Note: the PDK is modified. The flow below ran on IHP SG13G2 with a modified .lib file, in which the cells' delays, pin capacitances and power were randomly rescaled. The results are therefore not those of the original IHP SG13G2. The other PDK files (.lef, .gds, wire RC) are unchanged.

[src/rtl/mod_n_down_timer_if.sv]
// rtl/mod_n_down_timer_if.sv - control/status bundle for the loadable down-counting timer
interface mod_n_down_timer_if #(
  parameter int N = 8
);
  logic         en;
  logic         load;
  logic [N-1:0] load_val;
  logic         start;
  logic         mode;
  logic [N-1:0] count;
  logic         zero_tick;
  logic         busy;
  logic         done;

  modport master (
    output en, load, load_val, start, mode,
    input  count, zero_tick, busy, done
  );

  modport slave (
    input  en, load, load_val, start, mode,
    output count, zero_tick, busy, done
  );
endinterface

[src/rtl/mod_n_down_timer.sv]
// rtl/mod_n_down_timer.sv - loadable one-shot/periodic down-counting timer with expiry pulse
module mod_n_down_timer #(
  parameter int N = 8
) (
  input  logic              clk,
  input  logic              rst_n,
  mod_n_down_timer_if.slave bus
);
  typedef enum logic [1:0] {
    IDLE = 2'd0,
    RUN  = 2'd1,
    DONE = 2'd2
  } state_t;

  localparam logic [N-1:0] ONE  = N'(1);
  localparam logic [N-1:0] ZERO = '0;

  state_t       state,      state_nxt;
  logic [N-1:0] count_q,    count_nxt;
  logic [N-1:0] reload_q,   reload_nxt;
  logic         tick_q,     tick_nxt;

  always_ff @(posedge clk) begin
    if (!rst_n) begin
      state    <= IDLE;
      count_q  <= ZERO;
      reload_q <= ZERO;
      tick_q   <= 1'b0;
    end else begin
      state    <= state_nxt;
      count_q  <= count_nxt;
      reload_q <= reload_nxt;
      tick_q   <= tick_nxt;
    end
  end

  // Priority is load > start > en; zero_tick is a pulse so it defaults low.
  always_comb begin
    state_nxt  = state;
    count_nxt  = count_q;
    reload_nxt = reload_q;
    tick_nxt   = 1'b0;
    if (bus.load) begin
      reload_nxt = bus.load_val;
      count_nxt  = bus.load_val;
      state_nxt  = IDLE;
    end else if (bus.start) begin
      if (reload_q != ZERO) begin
        count_nxt = reload_q;
        state_nxt = RUN;
      end else begin
        count_nxt = ZERO;
        state_nxt = DONE;
        tick_nxt  = 1'b1;
      end
    end else if (state == RUN && bus.en) begin
      if (count_q > ONE) begin
        count_nxt = count_q - ONE;
      end else if (count_q == ONE) begin
        tick_nxt = 1'b1;
        if (bus.mode) begin
          count_nxt = reload_q;
        end else begin
          count_nxt = ZERO;
          state_nxt = DONE;
        end
      end
    end
  end

  assign bus.count     = count_q;
  assign bus.zero_tick = tick_q;
  assign bus.busy      = (state == RUN);
  assign bus.done      = (state == DONE);
endmodule

[src/flat_wrapper.sv]
// flat-port wrapper written by rule: the top's interface ports become plain ports
module mod_n_down_timer_flat 
#(
  parameter int N = 8
)
  (clk, rst_n, bus_en, bus_load, bus_load_val, bus_start, bus_mode, bus_count, bus_zero_tick, bus_busy, bus_done);
  mod_n_down_timer_if #(.N(N)) bus_i ();
  input  logic clk;
  input  logic rst_n;
  input wire logic [$bits(bus_i.en)-1:0] bus_en;
  input wire logic [$bits(bus_i.load)-1:0] bus_load;
  input wire logic [$bits(bus_i.load_val)-1:0] bus_load_val;
  input wire logic [$bits(bus_i.start)-1:0] bus_start;
  input wire logic [$bits(bus_i.mode)-1:0] bus_mode;
  output wire logic [$bits(bus_i.count)-1:0] bus_count;
  output wire logic [$bits(bus_i.zero_tick)-1:0] bus_zero_tick;
  output wire logic [$bits(bus_i.busy)-1:0] bus_busy;
  output wire logic [$bits(bus_i.done)-1:0] bus_done;
  assign bus_i.en = bus_en;
  assign bus_i.load = bus_load;
  assign bus_i.load_val = bus_load_val;
  assign bus_i.start = bus_start;
  assign bus_i.mode = bus_mode;
  assign bus_count = bus_i.count;
  assign bus_zero_tick = bus_i.zero_tick;
  assign bus_busy = bus_i.busy;
  assign bus_done = bus_i.done;
  mod_n_down_timer #(.N(N)) u_core (.clk(clk), .rst_n(rst_n), .bus(bus_i));
endmodule
[config.mk]
export PLATFORM = ihp-sg13g2
export DESIGN_NAME = mod_n_down_timer_flat
export DESIGN_NICKNAME = d
export VERILOG_FILES = /design/src/rtl/mod_n_down_timer_if.sv /design/src/rtl/mod_n_down_timer.sv /design/src/flat_wrapper.sv
export SDC_FILE = /design/constraint.sdc
export NUM_CORES = 1
export LEC_CHECK = 0
export BUFFER_PORTS_ARGS = -buffer_cell sg13g2_buf_4
export CORE_MARGIN = 20
export CORE_UTILIZATION = 41
export CTS_CLUSTER_DIAMETER = 150
export DETAILED_ROUTE_END_ITERATION = 16
export LIB_FILES = /design/modified/sg13g2_stdcell_typ_1p20V_25C.lib
export PLACE_DENSITY_LB_ADDON = 0.3
export SKIP_CTS_REPAIR_TIMING = 1
export SLEW_MARGIN = 15
export SYNTH_ARGS = -nofsm -noshare
export SYNTH_HDL_FRONTEND = slang
export SYNTH_SLANG_ARGS = --single-unit
[constraint.sdc]
create_clock -name clk -period 5.4 [get_ports clk]
set_clock_uncertainty 0.15 [all_clocks]
set_input_delay 1.08 -clock clk [delete_from_list [all_inputs] [get_ports clk]]
set_output_delay 1.08 -clock clk [all_outputs]
set_load 0.02 [all_outputs]
[ihp-sg13g2_excerpts/config.mk]
# Some lines of ihp-sg13g2/config.mk
# The design's config.mk overrides what is set with ?=.
export DONT_USE_CELLS += \
sg13g2_lgcp_1 \
sg13g2_sighold \
sg13g2_slgcp_1 \
sg13g2_dfrbp_2
export MIN_ROUTING_LAYER    ?= Metal2
export MAX_ROUTING_LAYER    ?= Metal5
[ihp-sg13g2_excerpts/tech.lef]
# Some lines of ihp-sg13g2/lef/sg13g2_tech.lef
LAYER Metal2
  TYPE ROUTING ;
  DIRECTION VERTICAL ;
  PITCH 0.48 ;
  WIDTH 0.20 ;
END Metal2
LAYER Metal3
  TYPE ROUTING ;
  DIRECTION HORIZONTAL ;
  PITCH 0.42 ;
  WIDTH 0.20 ;
END Metal3
LAYER Metal4
  TYPE ROUTING ;
  DIRECTION VERTICAL ;
  PITCH 0.48 ;
  WIDTH 0.20 ;
END Metal4
LAYER Metal5
  TYPE ROUTING ;
  DIRECTION HORIZONTAL ;
  PITCH 0.42 ;
  WIDTH 0.20 ;
END Metal5
# Some lines of ihp-sg13g2/lef/sg13g2_stdcell.lef
SITE CoreSite
  CLASS CORE ;
  SIZE 0.48 BY 3.78 ;
END CoreSite
[ihp-sg13g2_excerpts/setRC.tcl]
# Some lines of ihp-sg13g2/setRC.tcl
# kohm/um and pF/um, for estimates until the routed wires are extracted.
set_layer_rc -layer Metal2 -resistance 2.53519E-03 -capacitance 1.69121E-04
set_layer_rc -layer Metal3 -resistance 1.54329E-03 -capacitance 1.82832E-04
set_layer_rc -layer Metal4 -resistance 6.31424E-04 -capacitance 1.66454E-04
set_layer_rc -layer Metal5 -resistance 6.84051E-04 -capacitance 8.57431E-05
set_wire_rc -signal -resistance 2.07259E-03 -capacitance 1.73072E-04
set_wire_rc -clock -resistance 2.48603E-03 -capacitance 1.44812E-04
[ihp-sg13g2_excerpts/modified/cells.lib]
/* modified .lib (not the original values) */
/* Excerpt of the modified library that the flow read. It holds, for a selection of cell families,
   the type with the most instances after synthesis (run 1). Some cells of the worst setup path
   after layout (run 1) are included. Some of that path's arcs have their delay table, with only the
   index points near the path's slews and loads. Where several tables fit an arc's edges, the
   slowest sets its delay; tables that set no delay on this path are left out. Further tables are
   examples, with their first few index points only. Everything else is left out. */
/* /design/modified/sg13g2_stdcell_typ_1p20V_25C.lib (modified) */
library (sg13g2_stdcell_typ_1p20V_25C) {
  delay_model : table_lookup;
  capacitive_load_unit (1,pf);
  leakage_power_unit : "1pW";
  time_unit : "1ns";
  voltage_unit : "1V";
  nom_voltage : 1.2;
  power_lut_template (POWER_7x7ds1) {
    variable_1 : input_transition_time;
    variable_2 : total_output_net_capacitance;
  }
  lu_table_template (TIMING_DELAY_7x7ds1) {
    variable_1 : input_net_transition;
    variable_2 : total_output_net_capacitance;
  }
  power_lut_template (passive_POWER_7x1ds1) {
    variable_1 : input_transition_time;
  }
  cell (sg13g2_a21oi_1) {
    area : 9.072;
    cell_leakage_power : 95.0159;
    pin (Y) {
      direction : "output";
      function : "!((A1*A2)+B1)";
      internal_power () {
        related_pin : "B1";
        rise_power (POWER_7x7ds1) {
          index_1 ("0.0186, 0.0966, 0.174");
          index_2 ("0.001, 0.0234, 0.039");
          values ( \
            "0.00266778, 0.00320006, 0.00315096", \
            "0.00259707, 0.00290401, 0.00296115", \
            "0.00278027, 0.00281295, 0.00288373" \
          );
        }
      }
    }
    pin (A1) {
      direction : "input";
      capacitance : 0.00367698;
    }
    pin (A2) {
      direction : "input";
      capacitance : 0.00372038;
    }
    pin (B1) {
      direction : "input";
      capacitance : 0.00351151;
    }
  }
  cell (sg13g2_a21oi_2) {
    area : 14.5152;
    pin (Y) {
      direction : "output";
      function : "!((A1*A2)+B1)";
      timing () {
        related_pin : "A2";
        timing_sense : negative_unate;
        timing_type : combinational;
        cell_fall (TIMING_DELAY_7x7ds1) {
          index_1 ("0.3294, 0.6408, 1.263");
          index_2 ("0.001, 0.0468, 0.078");
          values ( \
            "0.204774, 0.480001, 0.618247", \
            "0.265159, 0.633159, 0.802255", \
            "0.345434, 0.860585, 1.08038" \
          );
        }
      }
    }
    pin (A1) {
      direction : "input";
      capacitance : 0.00709191;
    }
    pin (A2) {
      direction : "input";
      capacitance : 0.00741794;
    }
    pin (B1) {
      direction : "input";
      capacitance : 0.00688093;
    }
  }
  cell (sg13g2_a22oi_1) {
    area : 10.8486;
    pin (Y) {
      direction : "output";
      function : "!((A1*A2)+(B1*B2))";
      timing () {
        related_pin : "B1";
        timing_sense : negative_unate;
        timing_type : combinational;
        when : "(A1 * !A2)";
        cell_rise (TIMING_DELAY_7x7ds1) {
          index_1 ("0.0966, 0.174");
          index_2 ("0.001, 0.0234, 0.039");
          values ( \
            "0.161172, 0.414418, 0.580901", \
            "0.199554, 0.477727, 0.645553" \
          );
        }
      }
    }
    pin (A1) {
      direction : "input";
      capacitance : 0.0037864;
    }
    pin (A2) {
      direction : "input";
      capacitance : 0.00377674;
    }
    pin (B1) {
      direction : "input";
      capacitance : 0.0037062;
    }
    pin (B2) {
      direction : "input";
      capacitance : 0.00367878;
    }
  }
  cell (sg13g2_and2_1) {
    area : 9.072;
    cell_leakage_power : 97.7031;
    pin (X) {
      direction : "output";
      function : "(A*B)";
      timing () {
        related_pin : "A";
        timing_sense : positive_unate;
        timing_type : combinational;
        cell_rise (TIMING_DELAY_7x7ds1) {
          index_1 ("0.0186, 0.0966, 0.174");
          index_2 ("0.001, 0.0234");
          values ( \
            "0.078894, 0.160748", \
            "0.1172, 0.200212", \
            "0.142337, 0.226332" \
          );
        }
      }
    }
    pin (A) {
      direction : "input";
      capacitance : 0.0031782;
    }
    pin (B) {
      direction : "input";
      capacitance : 0.00317015;
    }
  }
  cell (sg13g2_buf_1) {
    area : 7.2576;
    cell_leakage_power : 73.9124;
    pin (X) {
      direction : "output";
      function : "A";
    }
    pin (A) {
      direction : "input";
      capacitance : 0.00251236;
    }
  }
  cell (sg13g2_buf_4) {
    area : 14.5152;
    pin (X) {
      direction : "output";
      function : "A";
      timing () {
        related_pin : "A";
        timing_sense : positive_unate;
        timing_type : combinational;
        cell_rise (TIMING_DELAY_7x7ds1) {
          index_1 ("0.0186, 0.0966");
          index_2 ("0.001, 0.0936, 0.156");
          values ( \
            "0.0956646, 0.197737, 0.257167", \
            "0.151959, 0.255628, 0.314748" \
          );
        }
      }
    }
    pin (A) {
      direction : "input";
      capacitance : 0.00410939;
    }
  }
  cell (sg13g2_dfrbpq_1) {
    area : 48.9888;
    cell_leakage_power : 234.837;
    pin (Q) {
      direction : "output";
      function : "IQ";
      timing () {
        related_pin : "CLK";
        timing_sense : non_unate;
        timing_type : rising_edge;
        cell_rise (TIMING_DELAY_7x7ds1) {
          index_1 ("0.0186, 0.0966");
          index_2 ("0.001, 0.0234");
          values ( \
            "0.29074, 0.412094", \
            "0.360622, 0.483046" \
          );
        }
      }
    }
    pin (CLK) {
      direction : "input";
      capacitance : 0.00329592;
      internal_power () {
        rise_power (passive_POWER_7x1ds1) {
          index_1 ("0.0186, 0.0966");
          values ( \
            "0.0156865, 0.0151379" \
          );
        }
      }
    }
    pin (D) {
      direction : "input";
      capacitance : 0.00168935;
    }
    pin (RESET_B) {
      direction : "input";
      capacitance : 0.00605313;
    }
    ff (IQ,IQN) {
      clear : "RESET_B'";
      clocked_on : "CLK";
      next_state : "D";
    }
  }
  cell (sg13g2_inv_1) {
    area : 5.4432;
    cell_leakage_power : 49.1425;
    pin (Y) {
      direction : "output";
      function : "!(A)";
      timing () {
        related_pin : "A";
        timing_sense : negative_unate;
        timing_type : combinational;
        cell_rise (TIMING_DELAY_7x7ds1) {
          index_1 ("0.0186, 0.0966");
          index_2 ("0.001, 0.0234, 0.039");
          values ( \
            "0.0197421, 0.081501, 0.123012", \
            "0.0382401, 0.122284, 0.165448" \
          );
        }
      }
    }
    pin (A) {
      direction : "input";
      capacitance : 0.00335492;
    }
  }
  cell (sg13g2_mux2_1) {
    area : 18.144;
    cell_leakage_power : 241.412;
    pin (X) {
      direction : "output";
      function : "(!S*A0)+(S*A1)";
      timing () {
        related_pin : "A0";
        timing_sense : positive_unate;
        timing_type : combinational;
        cell_rise (TIMING_DELAY_7x7ds1) {
          index_1 ("0.0186, 0.0966");
          index_2 ("0.001, 0.0234, 0.039");
          values ( \
            "0.107312, 0.203237, 0.263532", \
            "0.155551, 0.251927, 0.312353" \
          );
        }
      }
    }
    pin (A0) {
      direction : "input";
      capacitance : 0.00244688;
    }
    pin (A1) {
      direction : "input";
      capacitance : 0.00253846;
    }
    pin (S) {
      direction : "input";
      capacitance : 0.00444427;
    }
  }
  cell (sg13g2_nand2_1) {
    area : 7.2576;
    cell_leakage_power : 77.9958;
    pin (Y) {
      direction : "output";
      function : "!(A*B)";
    }
    pin (A) {
      direction : "input";
      capacitance : 0.00288593;
    }
    pin (B) {
      direction : "input";
      capacitance : 0.00297812;
    }
  }
  cell (sg13g2_nand3b_1) {
    area : 12.7008;
    pin (Y) {
      direction : "output";
      function : "!(!A_N*B*C)";
      timing () {
        related_pin : "B";
        timing_sense : negative_unate;
        timing_type : combinational;
        cell_fall (TIMING_DELAY_7x7ds1) {
          index_1 ("0.0186, 0.0966, 0.174");
          index_2 ("0.0234, 0.039, 0.0648");
          values ( \
            "0.334811, 0.497196, 0.76528", \
            "0.393134, 0.556325, 0.825073", \
            "0.44725, 0.613449, 0.883184" \
          );
        }
      }
    }
    pin (A_N) {
      direction : "input";
      capacitance : 0.00222256;
    }
    pin (B) {
      direction : "input";
      capacitance : 0.00297309;
    }
    pin (C) {
      direction : "input";
      capacitance : 0.00298984;
    }
  }
  cell (sg13g2_nor2_1) {
    area : 7.2576;
    cell_leakage_power : 53.071;
    pin (Y) {
      direction : "output";
      function : "!(A+B)";
    }
    pin (A) {
      direction : "input";
      capacitance : 0.00352719;
    }
    pin (B) {
      direction : "input";
      capacitance : 0.00338611;
    }
  }
  cell (sg13g2_nor4_2) {
    area : 21.7728;
    pin (Y) {
      direction : "output";
      function : "!(A+B+C+D)";
      timing () {
        related_pin : "B";
        timing_sense : negative_unate;
        timing_type : combinational;
        cell_rise (TIMING_DELAY_7x7ds1) {
          index_1 ("0.3294, 0.6408");
          index_2 ("0.001, 0.0468");
          values ( \
            "0.297601, 0.816768", \
            "0.345366, 0.941422" \
          );
        }
      }
    }
    pin (A) {
      direction : "input";
      capacitance : 0.0066803;
    }
    pin (B) {
      direction : "input";
      capacitance : 0.00663191;
    }
    pin (C) {
      direction : "input";
      capacitance : 0.00657959;
    }
    pin (D) {
      direction : "input";
      capacitance : 0.00641941;
    }
  }
  cell (sg13g2_o21ai_1) {
    area : 9.072;
    cell_leakage_power : 70.9184;
    pin (Y) {
      direction : "output";
      function : "!((A1+A2)*B1)";
      timing () {
        related_pin : "A1";
        timing_sense : negative_unate;
        timing_type : combinational;
        cell_rise (TIMING_DELAY_7x7ds1) {
          index_1 ("0.0186, 0.0966");
          index_2 ("0.001, 0.0234, 0.039");
          values ( \
            "0.0989254, 0.330968, 0.489856", \
            "0.141115, 0.378927, 0.538235" \
          );
        }
      }
      internal_power () {
        related_pin : "B1";
        rise_power (POWER_7x7ds1) {
          index_1 ("0.0186, 0.0966, 0.174");
          index_2 ("0.001, 0.0234, 0.039");
          values ( \
            "0.00205411, 0.00267701, 0.00266777", \
            "0.00186809, 0.00239073, 0.002438", \
            "0.00204793, 0.00221528, 0.00238067" \
          );
        }
      }
    }
    pin (A1) {
      direction : "input";
      capacitance : 0.00340527;
    }
    pin (A2) {
      direction : "input";
      capacitance : 0.00337401;
    }
    pin (B1) {
      direction : "input";
      capacitance : 0.00324173;
    }
  }
  cell (sg13g2_or4_2) {
    area : 16.3296;
    cell_leakage_power : 170.085;
    pin (X) {
      direction : "output";
      function : "(A+B+C+D)";
      timing () {
        related_pin : "A";
        timing_sense : positive_unate;
        timing_type : combinational;
        cell_rise (TIMING_DELAY_7x7ds1) {
          index_1 ("0.0186, 0.0966, 0.174");
          index_2 ("0.001, 0.0468, 0.078");
          values ( \
            "0.0831549, 0.164071, 0.211532", \
            "0.131716, 0.212899, 0.26032", \
            "0.167067, 0.250177, 0.297291" \
          );
        }
      }
    }
    pin (A) {
      direction : "input";
      capacitance : 0.002722;
    }
    pin (B) {
      direction : "input";
      capacitance : 0.00264484;
    }
    pin (C) {
      direction : "input";
      capacitance : 0.00261131;
    }
    pin (D) {
      direction : "input";
      capacitance : 0.00252074;
    }
  }
  cell (sg13g2_tiehi) {
    area : 7.2576;
    cell_leakage_power : 34.8397;
    pin (L_HI) {
      direction : "output";
      function : "1";
    }
  }
  cell (sg13g2_xnor2_1) {
    area : 14.5152;
    cell_leakage_power : 118.808;
    pin (Y) {
      direction : "output";
      function : "!(A^B)";
      timing () {
        related_pin : "A";
        timing_sense : non_unate;
        timing_type : combinational;
        cell_rise (TIMING_DELAY_7x7ds1) {
          index_1 ("0.0186, 0.0966, 0.174");
          index_2 ("0.001, 0.0234");
          values ( \
            "0.055484, 0.190143", \
            "0.0835766, 0.222955", \
            "0.101028, 0.251294" \
          );
        }
      }
    }
    pin (A) {
      direction : "input";
      capacitance : 0.0062964;
    }
    pin (B) {
      direction : "input";
      capacitance : 0.00569891;
    }
  }
}
The following results are with the modified .lib, not the original.
; ---- After elaboration in Yosys (flattened, before gate mapping)
; Index checks and enable logic that the tools add are counted.
[classes]
n_addsub = 1
n_reduce_logical = 9
bitwise = 1
n_mux = 18
n_eq_ne = 5
order_cmp = 1
[ops]
columns = cell, n
row1 = $mux 8, 7
row2 = $mux 2, 6
row3 = $eq 8x1->1 const B, 1
row4 = $gt 8x1->1 const B, 1
row5 = $reduce_bool 8->1, 1
row6 = $sub 8x1->8 const B, 1
row7 = $mux 1, 5
row8 = $ne 2x2->1 const B, 2
row9 = $reduce_and 4->1, 1
row10 = $reduce_bool 2->1, 2
row11 = $reduce_bool 4->1, 1
row12 = $reduce_bool 3->1, 1
row13 = $eq 2x1->1 const B, 1
row14 = $eq 2x2->1 const B, 1
row15 = $reduce_and 2->1, 1
row16 = $reduce_or 2->1, 1
row17 = $logic_and 1x1->1, 1
row18 = $not 1->1, 1
[totals]
regBits = 19
input_bits = 14
out_inout_bits = 11

; ---- Logic depth before layout (Yosys ltp)
; Gate-level depths: netlist (run 1).
[logic_depth]
word_depth = 6
ltp_mapped = 6

; ---- Worst setup path before layout (run 1)
; No wires, ideal clock.
[synth_timing]
path_kind = input -> register
startpoint = input bus_en
endpoint = register u_core.state[0]
arrival_time_ns = 2.314
path_stages = 5
path_slack_ns = 2.686
path_cell_list = nand3b_1 > nor4_2 > a21oi_2 > a22oi_1 > nor2b_1
[synth_via]
elab_chain_cells = 3
[synth_lines]
columns = element, line_no
row1 = from (decl), flat_wrapper.sv:10  ; input wire logic [$bits(bus_i.en)-1:0] bus_en;
row2 = $logic_and 1x1->1, mod_n_down_timer.sv:56  ; end else if (state == RUN && bus.en) begin
row3 = $reduce_bool 2->1 (no source line), --
row4 = $reduce_and 4->1 (no source line), --
row5 = to (signal assigned), mod_n_down_timer.sv:30  ; state <= state_nxt;
row6 = to (decl), mod_n_down_timer.sv:18  ; state_t state, state_nxt;
; No other way between the ends.
; A chain may end at the register's enable or synchronous reset.

; ---- Worst setup path after layout (run 1)
; Same ends and word-level chain as after synthesis.

; ---- Cells and area after synthesis (run 1), for the excerpt's cell types
[synth_cell_usage]
columns = lib_cell, n, total_area_um2
row1 = dfrbpq_1, 19, 930.8
row2 = a21oi_1, 19, 172.4
row3 = o21ai_1, 15, 136.1
row4 = nand2_1, 14, 101.6
row5 = inv_1, 6, 32.7
row6 = and2_1, 5, 45.4
row7 = nor2_1, 5, 36.3
row8 = a22oi_1, 4, 43.4
row9 = a21oi_2, 3, 43.5
row10 = buf_1, 3, 21.8
row11 = nor4_2, 2, 43.5
row12 = xnor2_1, 2, 29.0
row13 = mux2_1, 1, 18.1
row14 = or4_2, 1, 16.3
row15 = buf_4, 1, 14.5
row16 = nand3b_1, 1, 12.7
row17 = tiehi, 1, 7.3
row18 = types not in the excerpt (10), 27, 284.9
row19 = all cells, 129, 1990.2

; ---- Worst setup path after layout (run 1), arc by arc
; Extracted parasitics: loads include the wires, and delays are computed at the effective capacitance, not at the whole load.
[layout_path_start]
path_kind = input -> register
port_arrival_ns = 1.0800
[layout_path_arcs]
columns = lib_cell, pins, edges, wire_delay_in_ns, input_slew_ns, output_load_pF, arc_delay_ns
row1 = buf_4, A -> X, rise -> rise, 0.0001, 0.0002, 0.0039, 0.0855
row2 = nand3b_1, B -> Y, rise -> fall, 0.0000, 0.0284, 0.0272, 0.3815
row3 = nor4_2, B -> Y, fall -> rise, 0.0005, 0.4285, 0.0134, 0.4598
row4 = a21oi_2, A2 -> Y, rise -> fall, 0.0001, 0.3450, 0.0095, 0.2595
row5 = a22oi_1, B1 -> Y, fall -> rise, 0.0001, 0.1546, 0.0044, 0.2312
row6 = nor2b_1, A -> Y, rise -> fall, 0.0000, 0.1759, 0.0045, 0.1226
[layout_capture]
arrival_time_ns = 2.6210
t_required_ns = 5.3071
path_slack_ns = 2.6861

The following results are with the modified .lib, not the original.
==> out/qor.txt, run 1 <==
Cells after DPL: 172
Post-Synthesis Cells: 129
Clk buf depth: 2
Metal3 Use GR: 0.0697
Actual slew at the worst max-slew pin: 0.429 ns
Critical path peak fanout: 5
Number of distinct library cells after synthesis: 27
Vias: 1001
Finished Layout Cells: 178
Hold Fails Final Rpt: 0
DP Wirelength: 3.19 mm
Pre-CTS setup slack: 2.40 ns
Register bit total from synthesis: 19
Post-place instance area: 2470 µm²
Seq pwr share: 0.695
Multi-input gate area: 983 µm²
Leakage: 80.4 nW
Net Switching: 0.0744 mW
Global-route wire length before repair: 6.36 mm
Pin count of the biggest net entering global routing: 9
Die height: 110 µm
Setup violations, final: 0
WHS: 0.505 ns
Clock Latency Late Sink: 0.29 ns
PortBufs: 24
Clock Tree Root: buf_2
Seq/Total Area, Yosys: 0.468
Type of origin of the critical path: input port
Sw frac: 0.179
Synth Cell Area: 1990 µm²
Final RePlAce weighted congestion: 0.503
Share of cells above drive strength 1: 0.202
Grt ovf: 0
VDD IR max: 0.00131 V
Vias per inst: 5.62
Max-cap violations: 0
Int Power: 0.341 mW
Metal4 global-route usage: 0
Status: complete, no violations
Vias in the first global route: 1014
CTS HTree Levels: 2
Num CTS Buffers: 5
Fill cells: 258
Initial Util: 0.448
Fin Setup TNS: 0 ns
CTS tree: built
# DRC: 0
Fmax: 368 MHz
CORE AREA: 4440 µm²
Area grow syn2layout: 26.6%
Tapcells: 0
FP Rows: 17
Post-layout min period: 2.71 ns
Most Used Layer, Global Route: Metal2
Pins over their fanout limit: 0
WL per Instance: 22.4 µm
First-pass DRT Iterations: 4
Clk slew on worst S/H paths: 0.09 ns
Inserted Diodes: 0
Max Slew Vio Count: 0
RSZ-0062 raised after global routing: false
CP arrival: 2.62 ns
Metal2 global-route usage: 0.132
Required @ worst endpoint: 5.31 ns
NumNets Final: 193
Sink Count: 19
Sequential cell area: 931 µm²
Die width: 110 µm
Final period util: 0.503
WS Path Type: input port to flop
Total Routing Usage GR: 0.0483
PD cells: 165 nW/µm²
DR iter-0 viols: 120
Crit end category: flop
Initial antenna violation count: 0
Setup ws final: 2.69 ns
Average cell area after synthesis: 15.4 µm²
Syn. warnings: 1
Final Cell Area: 2520 µm²
DIE AREA: 12000 µm²
Combinational share of power: 0.156
Hold Path Class: flop to flop
I/O pin count: 25
Clock power share: 0.150
Final WL: 3.99 mm
Final antenna-violating net count: 0
Relative slew slack: 0.829
[layout by cell type (no fill, tap or decap), drive strengths merged, types with 2 or more instances in the layout]
| cell type | synthesis | layout |
|---|---|---|
| a22oi | 4 | 4 |
| a21oi | 22 | 22 |
| nor3 | 4 | 4 |
| a21o | 3 | 3 |
| tiehi | 1 | 19 |
| o21ai | 15 | 15 |
| nor2 | 5 | 5 |
| and2 | 5 | 5 |
| or3 | 2 | 2 |
| nor2b | 4 | 4 |
| nor4 | 4 | 4 |
| dfrbpq | 19 | 19 |
| nand2b | 8 | 8 |
| inv | 6 | 7 |
| xnor2 | 2 | 2 |
| buf | 4 | 34 |
| xor2 | 2 | 2 |
| nand2 | 14 | 14 |
[worst paths after layout]
path / cells after the start / endpoint / startpoint / slack [ns]
max: 6 / u_core.state[0]$_SDFFE_PP0P_ / bus_en / 2.69
min: 2 / u_core.state[1]$_SDFFE_PP0P_ / u_core.state[1]$_SDFFE_PP0P_ / 0.50
max reg2reg: 6 / u_core.bus.count[3]$_SDFFE_PN0P_ / u_core.bus.count[1]$_SDFFE_PN0P_ / 3.02
min reg2reg: 2 / u_core.state[1]$_SDFFE_PP0P_ / u_core.state[1]$_SDFFE_PP0P_ / 0.50
[power groups by stage]
stage | clock, mW | sequential, mW | combinational (mW)
2_1_floorplan | 0 | 0.297 | 0.0369
3_3_place_gp | 0 | 0.295 | 0.0632
3_5_place_dp | 0 | 0.296 | 0.0643
4_1_cts | 0.0639 | 0.289 | 0.0647
5_1_grt | 0.0694 | 0.290 | 0.0701
6_report | 0.0623 | 0.289 | 0.0647
[cell usage after synthesis]
master,number,share of area
a21oi_1,19,0.087
dfrbpq_1,19,0.47
o21ai_1,15,0.068
nand2_1,14,0.051
nand2b_1,8,0.036
inv_1,6,0.016
and2_1,5,0.023
nor2_1,5,0.018
a22oi_1,4,0.022
nor2b_1,4,0.018
nor3_1,4,0.018
a21o_1,3,0.019
a21oi_2,3,0.022
buf_1,3,0.011
nor4_1,2,0.011
nor4_2,2,0.022
xnor2_1,2,0.015
xor2_1,2,0.015
a221oi_1,1,0.0073
buf_4,1,0.0073
mux2_1,1,0.0091
nand3_1,1,0.0046
nand3b_1,1,0.0064
or3_1,1,0.0064
or3_2,1,0.0073
or4_2,1,0.0082
tiehi,1,0.0036
[worst max-delay path, stage by stage]
cell,delay (ns)
buf_4,0.09
nand3b_1,0.38
nor4_2,0.46
a21oi_2,0.26
a22oi_1,0.23
nor2b_1,0.12
[state kept, by name, indices dropped and copies added (netlist names)]
name                  count
u_core.bus.count          8
u_core.bus.zero_tick      1
u_core.state              2
u_core.reload_q           8
[cell families (layout without fill, tap and decap cells)]
kind of cell	count (synthesis)	in the layout	synth area share
xor gates and xnor gates	4	4	0.0292
AOI/OAI and AO/OA	45	45	0.225
muxes	1	1	0.00912
other	1	19	0.00365
and+or+nand+nor	49	49	0.231
DFF	19	19	0.468
buffers and inverters	10	41	0.0346
[routing by layer]
layer / wire length, µm / up-vias / part of all wire
Metal5: 0 / - / 0
Metal4: 93 / 0 / 0.023
Metal3: 1700 / 11 / 0.43
Metal2: 2190 / 445 / 0.55
Metal1: - / 545 / -
[through the flow]
| step | power (mW) | util |
|---|---|---|
| 6_report | 0.416 | 0.567 |
| 5_1_grt | 0.429 | 0.567 |
| 3_3_place_gp | 0.359 | 0.556 |
| 3_5_place_dp | 0.360 | 0.556 |
| 4_1_cts | 0.417 | 0.567 |
| 2_1_floorplan | 0.334 | - |
[layout make-up]
cell class / instances / share of cell area
Clock buffer: 5 / 0.0180
Clock inverter: 1 / 0.00216
Inverter: 6 / 0.0130
Multi-Input combinational cell: 99 / 0.390
Sequential cell: 19 / 0.369
Tie cell: 19 / 0.0547
Timing Repair Buffer: 29 / 0.153
Power figures use the tool's default switching activity.
==> inputs of run 2 (changes only) <==
- clock period: 5.4 -> 2.26 ns (I/O delays scaled with it)
The following results are with the modified .lib, not the original.
==> run 2 against run 1 <==
Worst hold slack got worse by 0.19 ns. Count of clock-buffer cells in the layout did not move. Routed wire length up 5.7%. Register-to-register slack lost 2.9 ns. Die area unchanged. Power rose by 140%. Critical path depth is 1 higher. Via count increased by 8.8%. Combinational power rose to 2.7 times the previous value.
==> out/qor.txt, run 2 (synthesis results as in run 1) <==
Total Routing Usage GR: 0.0496 (+0.00128)
NumNets Final: 208 (+7.8%)
Seq pwr share: 0.676 (-0.019)
Crit end category: flop
Final antenna-violating net count: 0 (unchanged)
Actual slew at the worst max-slew pin: 0.318 ns (-0.111 ns)
Tapcells: 0 (unchanged)
VDD IR max: 0.00272 V (+110%)
Share of cells above drive strength 1: 0.223 (+0.0206)
FP Rows: 17 (unchanged)
Max Slew Vio Count: 0 (unchanged)
PortBufs: 24 (unchanged)
CTS HTree Levels: 2 (unchanged)
WS Path Type: flop to flop
Initial Util: 0.448 (unchanged)
Pins over their fanout limit: 0 (unchanged)
Buf/Inv on CP: 2 (+1)
Hold Fails Final Rpt: 0 (unchanged)
Sw frac: 0.183 (+0.00420)
DIE AREA: 12000 µm² (unchanged)
Total Power: 1.01 mW (+140%)
Top delay family on crit path: compound AO/OA/AOI/OAI gates
Combinational share of power: 0.174 (+0.018)
Max stage delay on crit path: 0.42 ns (-0.04 ns)
Fin Setup TNS: 0 ns (unchanged)
Relative slew slack: 0.873 (+0.0443)
Num CTS Buffers: 5 (unchanged)
Pin count of the biggest net entering global routing: 9 (unchanged)
Critical path peak fanout: 4 (-1)
Hold Path Class: input port to flop
# DRC: 0 (unchanged)
Vias: 1089 (+8.8%)
DR iter-0 viols: 56 (-53%)
Sink Count: 19 (unchanged)
Status: complete, no violations
Int Power: 0.826 mW (+140%)
Final RePlAce weighted congestion: 0.503 (unchanged)
Clock power share: 0.150 (about the same)
Type of origin of the critical path: flop
CTS tree: built
PD cells: 381 nW/µm² (+130%)
Initial antenna violation count: 0 (unchanged)
CP arrival: 2.07 ns (-0.55 ns)
Commonest non-fill, non-tap cell in the layout: buf_4
Commonest cells after routing, fill and taps aside: buf_4 (24), a21oi_1 (19), dfrbpq_1 (19), tiehi (19)
Die width: 110 µm (unchanged)
Vias per inst: 5.64 (+0.34%)
Slowest cell on the critical path: dfrbpq_1
Grt ovf: 0 (unchanged)
Setup ws final: 0.0745 ns (-2.61 ns)
I/O pin count: 25 (unchanged)
Final period util: 0.967
Setup violations, final: 0 (unchanged)
Pre-CTS setup slack: -0.0190 ns (-2.42 ns)
CP Cell Sequence: or4_2, buf_1, o21ai_1, buf_2, o21ai_1, a21oi_1, a21oi_1
Inserted Diodes: 0 (unchanged)
Clock Tree Root: buf_2
Clock Latency Late Sink: 0.30 ns (about the same)
Clk buf depth: 2 (unchanged)
WL per Instance: 21.9 µm (-2.5%)
Net Switching: 0.185 mW (+150%)
Clk slew on worst S/H paths: 0.08 ns (about the same)
Max-cap violations: 0 (unchanged)
CORE AREA: 4440 µm² (unchanged)
Fmax: 458 MHz
Die height: 110 µm (unchanged)
Vias in the first global route: 1083 (+6.8%)
Post-layout min period: 2.19 ns
Required @ worst endpoint: 2.14 ns (-3.17 ns)
Leakage: 77.6 nW (-3.5%)
Area grow syn2layout: 33.3%
Global-route wire length before repair: 6.67 mm (+4.8%)
DP Wirelength: 3.38 mm (+5.9%)
Final WL: 4.22 mm (+5.7%)
First-pass DRT Iterations: 4 (unchanged)
run 2: changes by cell type in the layout (fill, tap and decap cells not counted):
cell | before | now
buf_1 | 5 | 15
buf_2 | 5 | 10
nor3_1 | 4 | 2
nor3_2 | 0 | 2
run 2: stage by stage:
step           hold WS, ns   util  cells  instance area [µm²]
6_report             0.316  0.597    193                 2650
3_5_place_dp         0.481  0.575    183                 2550
5_1_grt              0.310  0.597    193                 2650
3_3_place_gp         0.464  0.575    183                 2550
4_1_cts              0.314  0.586    189                 2600
2_1_floorplan        0.392      -    147                 2120
run 2: layer usage:
metal	track usage	wire length, µm
Metal5	0	19
Metal4	0	163
Metal3	0.0756	1750
Metal2	0.130	2290
run 2: worst paths after layout:
check / from / to / slack (ns) / cells past startpoint
worst max-delay path: u_core.bus.count[2]$_SDFFE_PN0P_ / u_core.bus.count[2]$_SDFFE_PN0P_ / 0.07 / 7
worst min-delay path: rst_n / u_core.bus.count[1]$_SDFFE_PN0P_ / 0.32 / 3
worst max register to register: u_core.bus.count[2]$_SDFFE_PN0P_ / u_core.bus.count[2]$_SDFFE_PN0P_ / 0.07 / 7
worst min register to register: u_core.state[1]$_SDFFE_PP0P_ / u_core.state[1]$_SDFFE_PP0P_ / 0.53 / 2
run 2: worst reg2reg max path, stage by stage (launching register included):
cell      delay, ns
dfrbpq_1       0.42
or4_2          0.29
buf_1          0.15
o21ai_1        0.17
buf_2          0.18
o21ai_1        0.12
a21oi_1        0.22
a21oi_1        0.22
run 2: layout make-up:
cell class                 count  area, µm²
multi-input combinational     99        998
timing repair buffer          44        503
fill                         245       1790
tie                           19        138
sequential                    19        931
clock inverter                 1       5.44
clock buffer                   5       45.4
inverter                       6       32.7
run 2: power groups by stage:
| stage | sequential (mW) | combinational, mW | clock [mW] |
|---|---|---|---|
| global placement | 0.700 | 0.165 | 0 |
| finish | 0.684 | 0.176 | 0.152 |
| detailed placement | 0.701 | 0.169 | 0 |
| floorplan | 0.709 | 0.0883 | 0 |
| global route | 0.685 | 0.192 | 0.165 |
| CTS | 0.684 | 0.170 | 0.153 |
==> inputs of run 3 (changes only) <==
- ABC_AREA: default -> 1
The following results are with the modified .lib, not the original.
==> run 3 against run 2 <==
Count of clock-buffer cells in the layout unchanged. Clock power is 34% higher. Synthesized area increased by 5.6%. Critical path type unchanged. Synthesized cell count rose by 22%. Highest routed layer unchanged.
==> out/qor.txt, run 3 <==
WS Path Type: flop to flop
Average cell area after synthesis: 13.3 µm² (-14%)
Syn. warnings: 1 (unchanged)
Area grow syn2layout: 31.8%
CTS tree: built
Post-place instance area: 2630 µm² (+3.1%)
Max Slew Vio Count: 0 (unchanged)
Global-route wire length before repair: 7.06 mm (+5.8%)
Most Frequent Cell on Critical Path: or2_2
Post-Synthesis Cells: 158 (+22%)
PD cells: 388 nW/µm² (+1.8%)
Inserted Diodes: 0 (unchanged)
Yosys top cell area share: 0.443 (-0.0247)
DP Wirelength: 3.61 mm (+6.8%)
Max stage delay on crit path: 0.40 ns (-0.02 ns)
Grt ovf: 0 (unchanged)
VDD IR max: 0.00324 V (+19%)
Total Routing Usage GR: 0.0529 (+0.00334)
Tapcells: 0 (unchanged)
CTS HTree Levels: 2 (unchanged)
Setup violations, final: 0 (unchanged)
PortBufs: 24 (unchanged)
Critical path peak fanout: 4 (unchanged)
Fmax: 462 MHz (+0.91%)
# DRC: 0 (unchanged)
Hold Path Class: input port to flop
DR iter-0 viols: 29 (-48%)
Seq/Total Area, Yosys: 0.443 (-0.0247)
Final RePlAce weighted congestion: 0.485 (-3.6%)
RSZ-0062 raised after global routing: true
WL per Instance: 20.4 µm (-6.6%)
Slowest cell on the critical path: dfrbpq_2
Post-layout min period: 2.17 ns (-0.0198 ns)
FP Rows: 18 (+1)
Final antenna-violating net count: 0 (unchanged)
Number of distinct library cells after synthesis: 22 (-19%)
Final Cell Area: 2770 µm² (+4.4%)
Clk slew on worst S/H paths: 0.06 ns (-0.02 ns)
Setup ws final: 0.0943 ns (+0.0198 ns)
Buf/Inv on CP: 0 (-2)
Commonest non-fill, non-tap cell in the layout: buf_4
Relative slew slack: 0.870 (-0.00350)
Commonest cells after routing, fill and taps aside: buf_4 (29), nand2_1 (26), inv_1 (23)
Top FF cell, synth: dfrbpq_1
CP arrival: 2.02 ns (-0.05 ns)
Top cell types by occurrence after synthesis: nand2_1 (26), inv_1 (22), a21oi_1 (19), dfrbpq_1 (19), nor2_1 (13)
Hold Fails Final Rpt: 0 (unchanged)
I/O pin count: 25 (unchanged)
Leakage: 87.1 nW (+12%)
Share of cells above drive strength 1: 0.214 (-0.00916)
Vias per inst: 5.35 (-5.1%)
Pin count of the biggest net entering global routing: 9 (unchanged)
DIE AREA: 12500 µm² (+3.5%)
Top delay family on crit path: simple AND/OR/NAND/NOR gates
Status: complete, no violations
Final WL: 4.49 mm (+6.4%)
Vias in the first global route: 1145 (+5.7%)
Top cells by area, synth: dfrbpq_1 (44%), nand2_1 (9.0%), a21oi_1 (8.2%)
NumNets Final: 235 (+13%)
Synth Cell Area: 2100 µm² (+5.6%)
Cell taking the most area after synthesis: dfrbpq_1
Vias: 1178 (+8.2%)
Die width: 112 µm (+1.7%)
Register bit total from synthesis: 19 (unchanged)
Max-cap violations: 0 (unchanged)
Pre-CTS setup slack: 0.0357 ns (+0.0548 ns)
CP Cell Sequence: or2_2, or2_2, or2_2, nand3_1, nor2_2, nand3_1, a21oi_1
Die height: 112 µm (+1.7%)
First-pass DRT Iterations: 4 (unchanged)
Clock Latency Late Sink: 0.27 ns (-0.03 ns)
Sink Count: 19 (unchanged)
Required @ worst endpoint: 2.12 ns (-0.02 ns)
Type of origin of the critical path: flop
Top-count cell post-synth: nand2_1
Crit end category: flop
Actual slew at the worst max-slew pin: 0.326 ns (+0.00878 ns)
Pins over their fanout limit: 0 (unchanged)
Final period util: 0.958 (-0.00875)
Initial Util: 0.435 (-0.0134)
CORE AREA: 4830 µm² (+8.8%)
Clk buf depth: 2 (unchanged)
Clock Tree Root: buf_4
Initial antenna violation count: 0 (unchanged)
Num CTS Buffers: 5 (unchanged)
[run 3: changes by cell type after synthesis, moves of 3 or more]
cell / previous run / this run
nand2_1: 14 / 26
nor2b_1: 4 / 1
inv_1: 6 / 22
or2_2: 0 / 8
a21oi_2: 3 / 0
nand2b_1: 8 / 3
nor3_1: 4 / 0
o21ai_1: 15 / 8
nand3_1: 1 / 11
nor2_1: 5 / 13
and2_1: 5 / 8
nand2_2: 0 / 3
a22oi_1: 4 / 0
[run 3: through the flow]
stage / instances / util / setup TNS [ns] / hold slack, ns / total power [mW]
after global routing: 220 / 0.573 / -0.0948 / 0.255 / 1.11
after CTS: 213 / 0.560 / -0.0175 / 0.262 / 1.07
after floorplan: 176 / - / 0 / 0.430 / 0.802
after global placement: 207 / 0.544 / 0 / 0.491 / 0.864
final: 220 / 0.573 / 0 / 0.270 / 1.07
after detailed placement: 207 / 0.544 / 0 / 0.501 / 0.868
[run 3: cells by family after synthesis]
group / share of synthesized area
xor gates and xnor gates: 0.0276
DFF: 0.443
other: 0.00345
buffers and inverters: 0.0691
and+or+nand+nor: 0.334
AOI/OAI and AO/OA: 0.123
[run 3: final timing paths]
| check | from | endpoint | slack, ns | depth (start not counted) |
|---|---|---|---|---|
| setup / recovery | u_core.bus.count[0]$_SDFFE_PN0P_ | u_core.bus.count[1]$_SDFFE_PN0P_ | 0.09 | 7 |
| hold reg to reg | u_core.state[0]$_SDFFE_PP0P_ | u_core.state[0]$_SDFFE_PP0P_ | 0.53 | 2 |
| setup reg to reg | u_core.bus.count[0]$_SDFFE_PN0P_ | u_core.bus.count[1]$_SDFFE_PN0P_ | 0.09 | 7 |
| hold / removal | rst_n | u_core.bus.count[6]$_SDFFE_PN0P_ | 0.27 | 2 |
[run 3: area by class of cell]
cell class                      instances  area (µm²)
Fill cell                             289        2060
Multi-Input combinational cell        113        1020
Sequential cell                        19         940
Timing Repair Buffer                   40         464
Tie cell                               19         138
Inverter                               23         131
Clock buffer                            5        72.6
Clock inverter                          1        5.44
[run 3: where the power goes]
part           internal, mW  total (mW)  switching (mW)
Clock                 0.117       0.204          0.0867
Sequential            0.682       0.690         0.00821
Combinational        0.0934       0.181          0.0879
Total                 0.892        1.07           0.183
[run 3: per-layer routing]
| layer | GRT usage | vias up | routed length, µm |
|---|---|---|---|
| Metal5 | 0 | - | 5 |
| Metal4 | 0 | 2 | 136 |
| Metal3 | 0.0800 | 32 | 1870 |
| Metal2 | 0.140 | 520 | 2470 |
| Metal1 | - | 624 | - |
